## config.mk

```make
export PLATFORM = asap7
export DESIGN_NAME = mux4a2_l1
export DESIGN_NICKNAME = d
export VERILOG_FILES = /design/src/rtl/mux4a2_l1.sv
export SDC_FILE = /design/constraint.sdc
export NUM_CORES = 1
export LEC_CHECK = 0
export BUFFER_PORTS_ARGS = -buffer_cell BUFx4_ASAP7_75t_R
export CAP_MARGIN = 20
export CORE_MARGIN = 1
export CORE_UTILIZATION = 25
export CORNER = TC
export DETAILED_ROUTE_END_ITERATION = 16
export PLACE_DENSITY = 0.42
export SYNTH_ARGS = -nofsm -noshare
export SYNTH_HDL_FRONTEND = slang
export SYNTH_SLANG_ARGS = --single-unit
```

## constraint.sdc

```tcl
# times in ps, capacitances in fF
create_clock -name clk_2f -period 283 [get_ports clk_2f]
set_input_delay 14.15 -clock clk_2f [delete_from_list [all_inputs] [get_ports clk_2f]]
set_output_delay 14.15 -clock clk_2f [all_outputs]
set_load 3 [all_outputs]
```

## src/rtl/mux4a2_l1.sv

```systemverilog
// 4-to-2 lane folding mux: one 4-lane word goes out over two clk_2f cycles,
// lanes 0/1 first then lanes 2/3, with a one-word holding register and in_ready handshake.
module mux4a2_l1 #(
  parameter int unsigned BW = 8
) (
  input  logic          clk_2f,
  input  logic          reset_L,
  input  logic [BW-1:0] data_in0,
  input  logic [BW-1:0] data_in1,
  input  logic [BW-1:0] data_in2,
  input  logic [BW-1:0] data_in3,
  input  logic          valid_in0,
  input  logic          valid_in1,
  input  logic          valid_in2,
  input  logic          valid_in3,
  output logic          in_ready,
  output logic [BW-1:0] data_out0,
  output logic [BW-1:0] data_out1,
  output logic          valid_out0,
  output logic          valid_out1,
  output logic          out_phase,
  output logic          err_drop
);

  typedef enum logic [1:0] {StIdle, StLo, StHi} state_e;

  state_e        state;
  logic [BW-1:0] hold_d0, hold_d1, hold_d2, hold_d3;
  logic [3:0]    hold_v;
  logic          hold_full;
  logic [BW-1:0] work_d2, work_d3;
  logic          work_v2, work_v3;

  logic any_valid;
  logic load;
  logic accept;

  always_comb begin
    any_valid = valid_in0 | valid_in1 | valid_in2 | valid_in3;
    load      = hold_full & ((state == StIdle) | (state == StHi));
    in_ready  = ~hold_full | load;
    accept    = in_ready & any_valid;
  end

  always_ff @(posedge clk_2f or negedge reset_L) begin
    if (!reset_L) begin
      state      <= StIdle;
      hold_d0    <= '0;
      hold_d1    <= '0;
      hold_d2    <= '0;
      hold_d3    <= '0;
      hold_v     <= '0;
      hold_full  <= 1'b0;
      work_d2    <= '0;
      work_d3    <= '0;
      work_v2    <= 1'b0;
      work_v3    <= 1'b0;
      data_out0  <= '0;
      data_out1  <= '0;
      valid_out0 <= 1'b0;
      valid_out1 <= 1'b0;
      out_phase  <= 1'b0;
      err_drop   <= 1'b0;
    end else begin
      // Invalid lanes are zeroed on capture so they drive 0 in their slot.
      if (accept) begin
        hold_d0   <= data_in0 & {BW{valid_in0}};
        hold_d1   <= data_in1 & {BW{valid_in1}};
        hold_d2   <= data_in2 & {BW{valid_in2}};
        hold_d3   <= data_in3 & {BW{valid_in3}};
        hold_v    <= {valid_in3, valid_in2, valid_in1, valid_in0};
        hold_full <= 1'b1;
      end else if (load) begin
        hold_full <= 1'b0;
      end

      if (any_valid && !in_ready) begin
        err_drop <= 1'b1;
      end

      case (state)
        StIdle, StHi: begin
          out_phase <= 1'b0;
          if (load) begin
            data_out0  <= hold_d0;
            data_out1  <= hold_d1;
            valid_out0 <= hold_v[0];
            valid_out1 <= hold_v[1];
            work_d2    <= hold_d2;
            work_d3    <= hold_d3;
            work_v2    <= hold_v[2];
            work_v3    <= hold_v[3];
            state      <= StLo;
          end else begin
            data_out0  <= '0;
            data_out1  <= '0;
            valid_out0 <= 1'b0;
            valid_out1 <= 1'b0;
            state      <= StIdle;
          end
        end
        StLo: begin
          data_out0  <= work_d2;
          data_out1  <= work_d3;
          valid_out0 <= work_v2;
          valid_out1 <= work_v3;
          out_phase  <= 1'b1;
          state      <= StHi;
        end
        default: state <= StIdle;
      endcase
    end
  end

endmodule

```

## asap7_excerpts/config.mk

```make
# Some lines of asap7/config.mk
# A value set with ?= is a default, which the design's own settings replace.
export DONT_USE_CELLS          = *x1p*_ASAP7* *xp*_ASAP7*
export DONT_USE_CELLS          += SDF* ICG*
export MIN_ROUTING_LAYER       ?= M2
export MIN_CLK_ROUTING_LAYER   ?= M4
export MAX_ROUTING_LAYER       ?= M7
```

## asap7_excerpts/tech.lef

```lef
# Some lines of asap7/lef/asap7_tech_1x_201209.lef
LAYER M1
  TYPE ROUTING ;
  DIRECTION VERTICAL ;
  PITCH 0.036 ;
  WIDTH 0.018 ;
END M1
LAYER M2
  TYPE ROUTING ;
  DIRECTION HORIZONTAL ;
  WIDTH 0.018 ;
  PITCH 0.045 0.036 ;
END M2
LAYER M3
  TYPE ROUTING ;
  DIRECTION VERTICAL ;
  PITCH 0.036 ;
  WIDTH 0.018 ;
END M3
LAYER M4
  TYPE ROUTING ;
  DIRECTION HORIZONTAL ;
  PITCH 0.048 ;
  WIDTH 0.024 ;
END M4
LAYER M5
  TYPE ROUTING ;
  DIRECTION VERTICAL ;
  PITCH 0.048 ;
  WIDTH 0.024 ;
END M5
LAYER M6
  TYPE ROUTING ;
  DIRECTION HORIZONTAL ;
  PITCH 0.064 ;
  WIDTH 0.032 ;
END M6
LAYER M7
  TYPE ROUTING ;
  DIRECTION VERTICAL ;
  PITCH 0.064 ;
  WIDTH 0.032 ;
  TYPE ROUTING ;
  DIRECTION VERTICAL ;
END M7
# Some lines of asap7/lef/asap7sc7p5t_28_R_1x_220121a.lef
SITE asap7sc7p5t
  CLASS CORE ;
  SIZE 0.054 BY 0.270 ;
END asap7sc7p5t
```

## asap7_excerpts/setRC.tcl

```tcl
# Some lines of asap7/setRC.tcl
# kohm/um and fF/um, for estimates until the routed wires are extracted.
set_layer_rc -layer M2 -resistance 4.62311E-02 -capacitance 1.84542E-01
set_layer_rc -layer M3 -resistance 3.63251E-02 -capacitance 1.53955E-01
set_layer_rc -layer M4 -resistance 2.03083E-02 -capacitance 1.89434E-01
set_layer_rc -layer M5 -resistance 1.93005E-02 -capacitance 1.71593E-01
set_layer_rc -layer M6 -resistance 1.18619E-02 -capacitance 1.76146E-01
set_layer_rc -layer M7 -resistance 1.25311E-02 -capacitance 1.47030E-01
set_wire_rc -signal -resistance 3.23151E-02 -capacitance 1.73323E-01
set_wire_rc -clock -resistance 5.13971E-02 -capacitance 1.44549E-01
```

## asap7_excerpts/cells.lib

```liberty
/* Excerpt of the cell library that the flow read, with its values unchanged. It holds, for a
   selection of cell families, the type with the most total area after synthesis (run 1). It also
   covers part of the worst setup path after synthesis (run 1). Delay tables are given for some arcs
   of that path. Of an arc's conditions, only those that set its delay on the path are kept. Further
   tables are examples, with their first few index points only. Units and nominal conditions, the
   same in each file, are given once. Other cells, attributes and tables are omitted. */
/* asap7/lib/NLDM/asap7sc7p5t_AO_RVT_TT_nldm_211120.lib.gz */
library (asap7sc7p5t_AO_RVT_TT_nldm_211120) {
  delay_model : table_lookup;
  capacitive_load_unit (1,ff);
  leakage_power_unit : "1pW";
  time_unit : "1ps";
  voltage_unit : "1V";
  nom_temperature : 25;
  nom_voltage : 0.7;
  operating_conditions (PVT_0P7V_25C) {
    process : 1;
    temperature : 25;
    voltage : 0.7;
  }
  lu_table_template (delay_template_7x7_x1) {
    variable_1 : input_net_transition;
    variable_2 : total_output_net_capacitance;
  }
  cell (AO21x1_ASAP7_75t_R) {
    area : 0.08748;
    pin (Y) {
      direction : output;
      function : "(A1 * A2) + (B)";
      timing () {
        related_pin : "B";
        timing_sense : positive_unate;
        timing_type : combinational;
        when : "(!A1 * A2)";
        cell_fall (delay_template_7x7_x1) {
          index_1 ("5, 10, 20, 40, 80, 160, 320");
          index_2 ("0.72, 1.44, 2.88, 5.76, 11.52, 23.04, 46.08");
          values ( \
            "20.81, 23.8612, 29.1279, 38.7999, 57.5879, 94.9455, 169.559", \
            "22.0584, 25.1099, 30.3734, 40.0511, 58.8442, 96.2096, 170.819", \
            "24.6174, 27.6486, 32.9208, 42.6057, 61.4042, 98.7667, 173.379", \
            "28.9417, 32.0751, 37.433, 47.1668, 65.987, 103.329, 177.942", \
            "35.149, 38.4277, 43.9538, 53.8348, 72.8262, 110.203, 184.794", \
            "44.1108, 47.6239, 53.3742, 63.4855, 82.4563, 120.003, 194.66", \
            "57.3373, 61.3034, 67.5283, 77.9373, 96.9572, 134.506, 209.271" \
          );
        }
      }
    }
    pin (A1) {
      direction : input;
      capacitance : 0.556025;
    }
    pin (A2) {
      direction : input;
      capacitance : 0.57002;
    }
    pin (B) {
      direction : input;
      capacitance : 0.570737;
    }
  }
  cell (AO32x2_ASAP7_75t_R) {
    area : 0.13122;
    leakage_power () {
      value : 169.431;
    }
    pin (Y) {
      direction : output;
      function : "(A1 * A2 * A3) + (B1 * B2)";
    }
    pin (A1) {
      direction : input;
      capacitance : 0.508399;
    }
    pin (A2) {
      direction : input;
      capacitance : 0.416656;
    }
    pin (A3) {
      direction : input;
      capacitance : 0.463995;
    }
    pin (B1) {
      direction : input;
      capacitance : 0.444464;
    }
    pin (B2) {
      direction : input;
      capacitance : 0.401344;
    }
  }
}
/* asap7/lib/NLDM/asap7sc7p5t_INVBUF_RVT_TT_nldm_220122.lib.gz */
library (asap7sc7p5t_INVBUF_RVT_TT_nldm_211120) {
  cell (INVx1_ASAP7_75t_R) {
    area : 0.04374;
    leakage_power () {
      value : 51.1588;
    }
    pin (Y) {
      direction : output;
      function : "!A";
    }
    pin (A) {
      direction : input;
      capacitance : 0.619928;
    }
  }
}
/* asap7/lib/NLDM/asap7sc7p5t_SEQ_RVT_TT_nldm_220123.lib */
library (asap7sc7p5t_SEQ_RVT_TT_nldm_220123) {
  power_lut_template (passive_power_template_7x1) {
    variable_1 : input_transition_time;
  }
  cell (DFFASRHQNx1_ASAP7_75t_R) {
    area : 0.37908;
    leakage_power () {
      value : 288.555;
    }
    pin (QN) {
      direction : output;
      function : "IQN";
    }
    pin (CLK) {
      direction : input;
      capacitance : 0.462899;
      internal_power () {
        when : "(!D * !RESETN * !SETN * !QN)";
        rise_power (passive_power_template_7x1) {
          index_1 ("5, 10");
          values ( \
            "0.267014, 0.264108" \
          );
        }
      }
    }
    pin (D) {
      direction : input;
      capacitance : 0.561679;
    }
    pin (RESETN) {
      direction : input;
      capacitance : 0.73979;
    }
    pin (SETN) {
      direction : input;
      capacitance : 1.07945;
    }
    ff (IQN,IQNN) {
      clear : "!SETN";
      clocked_on : "CLK";
      next_state : "!D";
      preset : "!RESETN";
    }
  }
}
/* asap7/lib/NLDM/asap7sc7p5t_SIMPLE_RVT_TT_nldm_211120.lib.gz */
library (asap7sc7p5t_SIMPLE_RVT_TT_nldm_211120) {
  lu_table_template (delay_template_7x7_x1) {
    variable_1 : input_net_transition;
    variable_2 : total_output_net_capacitance;
  }
  cell (AND2x2_ASAP7_75t_R) {
    area : 0.08748;
    pin (Y) {
      direction : output;
      function : "(A * B)";
      timing () {
        related_pin : "A";
        timing_sense : positive_unate;
        timing_type : combinational;
        cell_fall (delay_template_7x7_x1) {
          index_1 ("5, 10, 20, 40, 80, 160, 320");
          index_2 ("1.44, 2.88, 5.76, 11.52, 23.04, 46.08, 92.16");
          values ( \
            "19.9919, 23.1239, 28.4419, 38.1415, 57.0317, 94.551, 169.473", \
            "21.725, 24.9537, 30.1952, 40.002, 58.8645, 96.4032, 171.287", \
            "25.4196, 28.5315, 33.8085, 43.554, 62.4467, 99.9708, 174.893", \
            "32.0602, 35.2617, 40.5906, 50.3558, 69.2527, 106.786, 181.715", \
            "42.0096, 45.4473, 51.0381, 60.9304, 79.8153, 117.313, 192.227", \
            "56.0245, 59.8294, 65.762, 75.786, 94.7709, 132.358, 207.182", \
            "75.3548, 79.7091, 86.2756, 96.7841, 115.751, 153.2, 228.1" \
          );
        }
      }
    }
    pin (A) {
      direction : input;
      capacitance : 0.483326;
    }
    pin (B) {
      direction : input;
      capacitance : 0.526322;
    }
  }
  cell (AND3x1_ASAP7_75t_R) {
    area : 0.08748;
    leakage_power () {
      value : 100.76;
    }
    pin (Y) {
      direction : output;
      function : "(A * B * C)";
    }
    pin (A) {
      direction : input;
      capacitance : 0.589755;
    }
    pin (B) {
      direction : input;
      capacitance : 0.553015;
    }
    pin (C) {
      direction : input;
      capacitance : 0.55229;
    }
  }
}
```

Word level (Yosys, flattened, before mapping)
Cells that the tools add are included.
- register bits after elaboration: 77
- input bits: 38
- output and inout port bits: 21
- logic and storage cells: 51
- eq/ne operators: 2
- mux-type cells: 13
- bitwise logic cells: 12
- reductions and logical operators: 7
- operators with widths (kind ; count):
    $and A8 B8 Y8 ; 4
    $pmux W8 S2 ; 2
    $mux W8 ; 2
    $pmux W1 S2 ; 3
    $mux W1 ; 5
    $or A1 B1 Y1 ; 5
    $pmux W2 S2 ; 1
    $reduce_bool A2 Y1 ; 2
    $and A1 B1 Y1 ; 2
    $eq A2 B1 Y1 const B ; 1
    $eq A2 B2 Y1 const B ; 1
    $logic_not A2 Y1 ; 1
    $reduce_and A2 Y1 ; 1
    $reduce_or A2 Y1 ; 1
    $logic_and A1 B1 Y1 ; 1
    $logic_not A1 Y1 ; 1
    $not A1 Y1 ; 1

Longest topological paths before layout
Gate-level depths: netlist (run 1).
- depth in word-level cells: 6
- mapped depth: 5
- gate-level depth less buffers: 3

Least setup slack after synthesis (run 1)
OpenSTA, ideal clock, no wires.
- kind: register to register
- from: register state[1]
- to: register valid_out1
- library setup time: 28.1 ps
- arrival: 183.7 ps
- required time: 254.9 ps
- setup slack: 71.2 ps
- stages on the path, launching flop included: 6
- path buffers: 2
- period minus slack after synthesis: 211.8 ps
- cell sequence: DFFASRHQNx1 BUFx3 BUFx2 AND2x2 AO21x1 OAI22x1
- longest elaborated chain between the ends: 5
- elaborated cells on any way between the ends: 9
- those cells by class: eq/ne (2); mux (2); bitwise (2); reduce/logical (3)
- RTL lines (what ; RTL line ; source):
    start, declared ; 27 ; state_e state;
    start signal, assigned ; 47 ; state <= StIdle;
    start signal, assigned ; 93 ; state <= StLo;
    start signal, assigned ; 99 ; state <= StIdle;
    $eq A2 B2 Y1 / $logic_not A2 Y1 (equally long branches) ; 40, 81 ;
    $or A1 B1 Y1 ; 40 ; load = hold_full & ((state == StIdle) | (state == StHi));
    $and A1 B1 Y1 ; 40 ;
    $mux W1 ; 84 ; if (load) begin
    $pmux W1 S2 ; 81 ; case (state)
    end signal, assigned ; 88 ; valid_out1 <= hold_v[1];
    end signal, assigned ; 106 ; valid_out1 <= work_v3;
    end, declared ; 20 ; output logic valid_out1,
Parallel ways exist; a longest one is shown, timed or not.
A chain may end at the register's enable or synchronous reset.

Worst setup path after layout (run 1)
- from: register state[0]
- to: register hold_d2[3]
- longest elaborated chain between the ends: 5
- elaborated cells on any way between the ends: 6
- those cells by class: eq/ne (1); bitwise (4); reduce/logical (1)
- RTL lines (what ; RTL line ; source):
    $eq A2 B2 Y1 / $logic_not A2 Y1 (equally long branches) ; 40 ;
    $or A1 B1 Y1 (*) ; 40 ;
    $and A1 B1 Y1 (*) ; 40 ;
    $or A1 B1 Y1 (*) ; 41 ; in_ready = ~hold_full | load;
    $and A1 B1 Y1 (*) ; 42 ; accept = in_ready & any_valid;
    end signal, assigned ; 69 ; hold_d2 <= data_in2 & {BW{valid_in2}};
    end, declared ; 28 ; logic [BW-1:0] hold_d0, hold_d1, hold_d2, hold_d3;
Mark *: on every way between the ends. The rest lies on a longest branch, timed or not.

Use of the excerpt's cells after synthesis (run 1)
- cells by type (library cell ; count ; area of all instances (um^2)):
    DFFASRHQNx1 ; 77 ; 29.189
    AO32x2 ; 26 ; 3.412
    AND3x1 ; 34 ; 2.974
    INVx1 ; 61 ; 2.668
    AND2x2 ; 3 ; 0.262
    AO21x1 ; 3 ; 0.262
    other types (17) ; 110 ; 11.387
    total ; 314 ; 50.155

Worst setup path after synthesis (run 1), arc by arc
OpenSTA, ideal clock, no wires.
- kind: register to register
- launch clock arrival: 0.0 ps
- arcs (library cell ; pins ; transitions ; input slew (ps) ; fanout ; load capacitance (fF) ; arc delay (ps)):
    DFFASRHQNx1 ; CLK->QN ; rise->fall ; 0.0 ; 1 ; 0.63 ; 49.9
    BUFx3 ; A->Y ; fall->fall ; 20.4 ; 10 ; 8.28 ; 30.9
    BUFx2 ; A->Y ; fall->fall ; 23.0 ; 10 ; 9.06 ; 38.6
    AND2x2 ; A->Y ; fall->fall ; 34.5 ; 1 ; 0.57 ; 28.3
    AO21x1 ; B->Y ; fall->fall ; 8.0 ; 1 ; 0.98 ; 22.6
    OAI22x1 ; B1->Y ; fall->rise ; 11.7 ; 1 ; 0.56 ; 13.3
- arrival: 183.7 ps
- required time: 254.9 ps
- setup slack: 71.2 ps

==> results of run 1 <==
flip-flops by register name (all words and copies together), names as in the netlist:
name / flops
work_d2: 8
hold_d3: 8
data_out1: 8
work_v3: 1
valid_out0: 1
out_phase: 1
work_d3: 8
valid_out1: 1
hold_d1: 8
state: 2
work_v2: 1
hold_full: 1
hold_d2: 8
hold_d0: 8
err_drop: 1
data_out0: 8
hold_v: 4
routing by layer:
layer	share of wire, %	vias to the layer above	global-route usage [%]
M7	0	-	0
M6	0	0	0
M5	4.2	0	2.467
M4	4.4	53	1.180
M3	49	131	10.98
M2	43	2076	12.78
M1	-	1370	-
critical path, cell delays in order (launching register included):
cell and delay (ps):
DFFASRHQNx1 74, OR2x6 52, NAND2x2 69, AO32x2 54
where the power goes:
part           leakage [nW]  switching (mW)  internal (mW)
Clock                  1.28          0.0989         0.0677
Combinational          29.2           0.170          0.197
Sequential             12.8          0.0476          0.375
Total                  43.3           0.316          0.640
logic make-up (layout without fill, tap and decap cells):
kind of cell,Yosys count,after routing,synth area share (%)
buffers and inverters,86,208,9.826
AO/OA/AOI/OAI,77,77,18.81
other,1,77,0.08721
flip-flops,77,77,58.20
AND/OR/NAND/NOR,73,73,13.08
what timing repair did:
item	4_1_cts	5_1_grt
gates resized for setup	0	0
hold endpoints to repair	113	10
hold buffers	66	4
pin swaps	0	5
setup endpoints to repair	1	24
gates cloned	0	0
cell type report:
class	instances	area [µm²]	area share, %
repair buffers	135	11.69	17.43
clock buffers	12	1.137	1.695
multi-input cells	150	15.99	23.84
well taps	104	3.033	4.521
flip-flops and latches	77	29.19	43.51
tie cells	77	3.368	5.021
inverters	61	2.668	3.977
path summary, 6_finish.rpt:
| check | from | to | slack, ps | cells past startpoint |
|---|---|---|---|---|
| min in group asynchronous | reset_L | data_out1[1]$_DFFE_PN0P_ | 13 | 3 |
| min | valid_in1 | hold_d1[3]$_DFFE_PN0P_ | 6 | 3 |
| max reg2reg | state[0]$_DFF_PN0_ | hold_d2[3]$_DFFE_PN0P_ | 12 | 3 |
| min reg2reg | hold_v[0]$_DFFE_PN0P_ | valid_out0$_DFFE_PN0P_ | 55 | 1 |
| max | state[0]$_DFF_PN0_ | hold_d2[3]$_DFFE_PN0P_ | 12 | 3 |
| max in group asynchronous | reset_L | hold_d2[4]$_DFFE_PN0P_ | 219 | 3 |
cells in the final DEF (no fill, tap or decap), types with 2 or more instances in the layout:
| master | Yosys | routed |
|---|---|---|
| DFFASRHQNx1 | 77 | 77 |
| TIEHIx1 | 1 | 77 |
| BUFx2 | 17 | 73 |
| BUFx4 | 0 | 67 |
| INVx1 | 61 | 61 |
| AND3x1 | 34 | 34 |
| AO32x2 | 26 | 26 |
| AOI21x1 | 18 | 18 |
| NAND2x1 | 17 | 17 |
| OA211x2 | 16 | 16 |
| OR2x2 | 16 | 16 |
| AO32x1 | 6 | 6 |
| BUFx3 | 2 | 6 |
| AO22x2 | 4 | 4 |
| AND2x2 | 3 | 3 |
| AO21x1 | 3 | 3 |
| OAI22x1 | 2 | 2 |
==> results.toml, run 1 <==
[status]
status = "completed"

[die]
die_area_um2 = 261.3
start_util_pct = 25.35
row_count = 52
die_y_um = 16.16
io_pins = 59
core_area_um2 = 197.9
fp.dieW_um = 16.16

[sta]
worst_slew_pin_slew_ps = 196.0
finalCritPeriodShare_pct = 95.68
finClkSkew_ps = 3.747
fin_hold_ws_ps = 6.472
fmax_mhz = 3693
post-route-min-period_ps = 270.8
hold_violations = 0
rsz0062_at_grt = "no"
setup_viol = 0
fin_ws_ps = 12.22
setup_tns_ps = 0
slew_headroom_pct = 38.76
slew_viol_final = 0

[placement]
hpwl_um = 746.3
dp_cells = 535
numPortBuffers = 58
place_ws_ps = 37.69
place_congestion = 0.5230
place_area_um2 = 60.93

[clocking]
clkSinkCount = 77
clk_pin_slew_ps = 22
clockBufferDepth = 2
numCtsBuffers = 9
cts_root_buffer = "BUFx4"
cts_setup_buffers = 0
htree_levels = 3
clock_latency_ps = 63
cts_tree = "built"

[finish]
final_area_um2 = 67.08
antenna_cells = 0
syn_to_final_growth_pct = 33.75
drive_gt1_share_pct = 42.19
instances_no_fill = 616
fillerInstances = 990
fin_util_pct = 33.90
nNetsFinal = 549

[logic_synthesis]
netlist_top_cells_count = "DFFASRHQNx1, INVx1, AND3x1, AO32x2, AOI21x1"
synth_ff_type = "DFFASRHQNx1"
synth_top_area_share_pct = 58.20
synth_top_cells_by_area = "DFFASRHQNx1, AO32x2, AND3x1"
syn_area_um2 = 50.16
yosysWarnings = 1
yosysUniqueCellTypes = 23
synthCells = 314
async_flop_share_pct = 100.0
synth_seq_cells = 77
synth.most_common_cell = "DFFASRHQNx1"
seq_area_frac_synth_pct = 58.20
synth_area_per_cell_um2 = 0.1597
yosysTopAreaCell = "DFFASRHQNx1"

[setup_path]
cp.required_ps = 327
arrival_ps = 315
criticalPathCategory = "register to register"
cp-end-kind = "register"
start_kind = "register"
cp_max_fo = 39

[routing]
drt-vias-per-instance = 5.893
wl_m2_um = 495
drt_first_iter_violations = 81
drc_errors = 0
wl_m4_um = 51
wl_m3_um = 562
vias = 3630
routedWlPerCell_um = 1.880
drt.antenna.violating_nets = 0
first_pass_iters = 4
routed_wl_um = 1158

[pwr]
worst_ir_drop_vdd_mv = 2.482
p_leak_nw = 43.26
total_power_mw = 0.9559
power.density_nw_per_um2 = 14250

[global_route]
grt_overflow = 0
grt_pass1_vias = 3553
track_usage_pct = 5.591
grt_pass1_wl_um = 1825
grt_max_degree = 78

[hold_path]
hold_class = "input port to register"

[job]
maxCapViolations = 0
Power figures use the tool's default switching activity.
==> run 2: changes to the inputs <==
==> constraint.sdc (replaced) <==
# times in ps, capacitances in fF
create_clock -name clk_2f -period 330 [get_ports clk_2f]
set_input_delay 16.5 -clock clk_2f [delete_from_list [all_inputs] [get_ports clk_2f]]
set_output_delay 16.5 -clock clk_2f [all_outputs]
set_load 3 [all_outputs]
==> results.toml, run 2 (synthesis results as in run 1) <==
[status]
status = "completed"

[sta]
fmax_mhz = 3391
slew_headroom_pct = 40.29
worst_slew_pin_slew_ps = 191.1
rsz0062_at_grt = "no"
finClkSkew_ps = 4.360
hold_violations = 0
slew_viol_final = 0
post-route-min-period_ps = 294.9
setup_viol = 0
setup_tns_ps = 0
finalCritPeriodShare_pct = 89.36
fin_ws_ps = 35.10

[routing]
drt.antenna.violating_nets = 0
vias = 3678
drt_first_iter_violations = 84
drt-vias-per-instance = 5.829
routed_wl_um = 1148
drc_errors = 0
first_pass_iters = 4
routedWlPerCell_um = 1.819

[die]
io_pins = 59
die_y_um = 16.16
row_count = 52
die_area_um2 = 261.3
fp.dieW_um = 16.16
start_util_pct = 25.35
core_area_um2 = 197.9

[finish]
drive_gt1_share_pct = 43.83
mostFrequentLayoutCells = "BUFx2, DFFASRHQNx1, TIEHIx1, BUFx4, INVx1"
fin_util_pct = 34.59
final_common_cell = "BUFx2"
syn_to_final_growth_pct = 36.45
nNetsFinal = 560
antenna_cells = 0
final_area_um2 = 68.44

[clocking]
clockBufferDepth = 2
cts_setup_buffers = 0
cts_tree = "built"
numCtsBuffers = 9
clkSinkCount = 77
clk_pin_slew_ps = 22
holdBufCountCts = 80
cts_root_buffer = "BUFx4"
htree_levels = 3
ctsResizeCount = 0
clock_latency_ps = 64

[setup_path]
crit_family = "buffers and inverters"
max_stage_delay_ps = 74
cp_slowest_cell = "INVx1"
r2r_end = "data_out0[4]$_DFFE_PN0P_"
endpoint = "data_out0[4]$_DFFE_PN0P_"
arrival_ps = 353
r2r_cells = 4
cp-end-kind = "register"
reg2reg_from = "state[0]$_DFF_PN0_"
cp_cell_sequence = "BUFx3 -> INVx1 -> OA211x2 -> OR2x2"
start_kind = "register"
cp_max_fo = 38
r2r_slack_ps = 35
worstSetupPathDepth = 4
criticalPathCategory = "register to register"
crit_buf_inv = 2
cp.required_ps = 388
setup.worst_path.start = "state[0]$_DFF_PN0_"

[placement]
place_area_um2 = 60.70
numPortBuffers = 58
place_ws_ps = 35.01
place_congestion = 0.5242
hpwl_um = 727.2

[global_route]
grt_max_degree = 78
track_usage_pct = 5.466
grt_pass1_vias = 3585
grt_pass1_wl_um = 1790
grt_overflow = 0

[pwr]
worst_ir_drop_vdd_mv = 2.436
power.density_nw_per_um2 = 12840
total_power_mw = 0.8788
p_leak_nw = 45.08

[hold_path]
holdPathStages = 3
hold_class = "input port to register"

[job]
maxCapViolations = 0
[run 2: cell types whose count changed in the layout (fill, tap and decap cells not counted)]
cell    before  now
BUFx2       73   86
BUFx8        0    2
BUFx10       0    1
BUFx6f       1    0
[run 2: worst min path at each step]
stage	start	end	slack, ps
6_report	data_in0[2]	hold_d0[2]$_DFFE_PN0P_	5
5_1_grt	data_in0[2]	hold_d0[2]$_DFFE_PN0P_	1
4_1_cts	data_in0[6]	hold_d0[6]$_DFFE_PN0P_	0.9
3_5_place_dp	data_in2[6]	hold_d2[6]$_DFFE_PN0P_	51
3_3_place_gp	data_in2[6]	hold_d2[6]$_DFFE_PN0P_	51
2_1_floorplan	reset_L	data_out0[0]$_DFFE_PN0P_	-5
[run 2: metrics by stage]
stage | hold WS [ps] | std cells
floorplan | -4.663 | 390
finish | 4.584 | 631
global placement | 51.39 | 533
CTS | 0.8895 | 629
detailed placement | 51.15 | 533
global route | 1.409 | 631
[run 2: cell type report]
type,instances,area [µm²]
Multi-Input combinational cell,150,15.99
Tap cell,104,3.033
Tie cell,77,3.368
Timing Repair Buffer,146,12.42
Sequential cell,77,29.19
Inverter,61,2.668
Fill cell,1033,129.4
Clock buffer,16,1.764
[run 2: worst register-to-register path: stages, from the launching register on]
cell	delay (ps)
DFFASRHQNx1	64
BUFx3	60
INVx1	76
OA211x2	67
OR2x2	24
[run 2: routing by layer]
| layer | routed length, µm | vias up | track usage [%] |
|---|---|---|---|
| M7 | 0 | - | 0 |
| M6 | 0 | 0 | 0 |
| M5 | 48 | 0 | 2.327 |
| M4 | 57 | 55 | 1.076 |
| M3 | 563 | 146 | 10.72 |
| M2 | 480 | 2081 | 12.70 |
| M1 | - | 1396 | - |
[run 2: report_power, final]
part           internal [mW]  total (mW)  switching, mW
combinational          0.183       0.334          0.151
clock                 0.0935       0.183         0.0896
sequential             0.322       0.362         0.0402
==> run 3: changes to the inputs <==
--- a/config.mk
+++ b/config.mk
@@ -5,6 +5,7 @@
 export SDC_FILE = /design/constraint.sdc
 export NUM_CORES = 1
 export LEC_CHECK = 0
+export ABC_AREA = 1
 export BUFFER_PORTS_ARGS = -buffer_cell BUFx4_ASAP7_75t_R
 export CAP_MARGIN = 20
 export CORE_MARGIN = 1
==> results.toml, run 3 <==
[status]
status = "finished, violations left"
violations = "negative hold slack"

[die]
core_area_um2 = 207.9
io_pins = 59
die_area_um2 = 275.2
start_util_pct = 25.60
die_y_um = 16.59
fp.dieW_um = 16.59
row_count = 53

[setup_path]
start_kind = "register"
cp.required_ps = 314
cp_slowest_cell = "DFFASRHQNx1"
crit_family = "buffers and inverters"
arrival_ps = 297
max_stage_delay_ps = 65
cp_cell_sequence = "BUFx6f -> NOR2x1 -> BUFx4f -> INVx1 -> BUFx4"
cp-end-kind = "output port"
cp_max_fo = 31
r2r_slack_ps = 43
criticalPathCategory = "register to output port"
crit_buf_inv = 4

[finish]
drive_gt1_share_pct = 30.25
final_area_um2 = 71.17
nNetsFinal = 585
fin_util_pct = 34.24
mostFrequentLayoutCells = "DFFASRHQNx1, TIEHIx1, INVx1, BUFx2, BUFx4"
antenna_cells = 0
fillerInstances = 1059
syn_to_final_growth_pct = 33.73

[pwr]
p_leak_nw = 46.06
power.density_nw_per_um2 = 9858
total_power_mw = 0.7015
worst_ir_drop_vdd_mv = 2.769

[logic_synthesis]
synth_area_per_cell_um2 = 0.1529
synth_ff_type = "DFFASRHQNx1"
synth_seq_cells = 77
synth_top_area_share_pct = 54.85
synth_top_cells_by_area = "DFFASRHQNx1, OAI22x1, INVx1"
synth_comb_area_leader = "simple AND/OR/NAND/NOR gates"
synth-simple-area-share_pct = 18.49
netlist_top_cells_count = "DFFASRHQNx1, INVx1, OR3x1, NAND2x1, OAI22x1"
yosysUniqueCellTypes = 18
async_flop_share_pct = 100.0
seq_area_frac_synth_pct = 54.85
yosysWarnings = 1
synth_xor_area_share_pct = 0
synth_compound_area_share_pct = 16.99
synth.most_common_cell = "DFFASRHQNx1"
yosysTopAreaCell = "DFFASRHQNx1"
synthCells = 348
synthAdderAreaFrac_pct = 0
syn_area_um2 = 53.22

[placement]
place_area_um2 = 64.44
place_congestion = 0.5108
place_ws_ps = 66.95
hpwl_um = 773.4
numPortBuffers = 58

[global_route]
grt_max_degree = 78
grt_pass1_wl_um = 1827
track_usage_pct = 5.210
grt_pass1_vias = 3546
grt_overflow = 0

[sta]
hold_violations = 2
slew_viol_final = 0
post-route-min-period_ps = 313.3
slew_headroom_pct = 39.21
fin_hold_ws_ps = -2.379
fin_ws_ps = 16.73
worst_slew_pin_slew_ps = 194.5
setup_tns_ps = 0
fmax_mhz = 3192
setup_viol = 0
rsz0062_at_grt = "no"
finClkSkew_ps = 3.784
finalCritPeriodShare_pct = 94.93

[clocking]
cts_tree = "built"
cts_setup_buffers = 0
clk_pin_slew_ps = 23
clock_latency_ps = 64
cts_root_buffer = "BUFx4"
clockBufferDepth = 2
numCtsBuffers = 9
clkSinkCount = 77
htree_levels = 3

[routing]
drt-vias-per-instance = 5.421
routedWlPerCell_um = 1.684
routed_wl_um = 1108
wl_m3_um = 533
drt_first_iter_violations = 94
first_pass_iters = 4
wl_m4_um = 71
wl_m2_um = 478
vias = 3567
drc_errors = 0
drt.antenna.violating_nets = 0

[hold_path]
hold_class = "input port to asynchronous set/reset pin"

[job]
maxCapViolations = 0
## run 3: repair_timing
action,in CTS,in global routing
gates resized for setup,0,1
setup endpoints to repair,0,1
hold buffers,67,0
endpoints found under the hold margin,113,0
## run 3: worst reg2reg max path: cells and delay by family, from the launching register on
family                 cells  stage delay (ps)
and+or+nand+nor            1               34
buffers and inverters      3              123
DFF                        1               65
AOI/OAI and AO/OA          2               62
## run 3: cell type report
cell class              count  area (µm²)  share of cell area (%)
clock buffers              14       1.648                   2.315
clock inverters             2      0.1604                  0.2254
inverters                  72       3.149                   4.425
multi-input cells         176       18.88                   26.53
flip-flops and latches     77       29.19                   41.02
well taps                 106       3.091                   4.343
tie cells                  77       3.368                   4.733
repair buffers            134       11.68                   16.41
## run 3: path summary, 6_finish.rpt
path,start,end,depth (start not counted)
worst max-delay path,state[0]$_DFF_PN0_,in_ready,5
worst min-delay path,reset_L,data_out1[1]$_DFFE_PN0P_,2
worst max register to register,state[0]$_DFF_PN0_,hold_d2[2]$_DFFE_PN0P_,6
worst min register to register,err_drop$_DFFE_PN0P_,err_drop$_DFFE_PN0P_,1
max in group asynchronous,reset_L,data_out0[4]$_DFFE_PN0P_,2
min in group clk_2f,valid_in0,hold_v[0]$_DFFE_PN0P_,4
## run 3: stage by stage
| stage | hold slack (ps) | instances |
|---|---|---|
| 6_report | -2.379 | 658 |
| 5_1_grt | 2.186 | 658 |
| 4_1_cts | 3.010 | 658 |
| 3_5_place_dp | 46.99 | 575 |
| 3_3_place_gp | 47.36 | 575 |
| 2_1_floorplan | -4.663 | 424 |
## run 3: cell families after synthesis
family | Yosys count
simple gates | 101
buf+inv | 94
other cells | 1
compound gates | 75
flops | 77
## run 3: where the power goes
| group | switching [mW] | internal [mW] | total (mW) | leakage, nW |
|---|---|---|---|---|
| registers | 0.0252 | 0.270 | 0.296 | 12.7 |
| logic | 0.121 | 0.0979 | 0.219 | 31.1 |
| clock network | 0.0945 | 0.0928 | 0.187 | 2.24 |
| total | 0.240 | 0.461 | 0.702 | 46.1 |
## run 3: layer usage
layer  GRT usage (%)  part of all wire [%]  vias up
M7                 0                     0        -
M6                 0                     0        0
M5             1.092                   2.2        0
M4             2.392                   6.4       29
M3             10.23                    48      124
M2             11.75                    43     1997
M1                 -                     -     1417
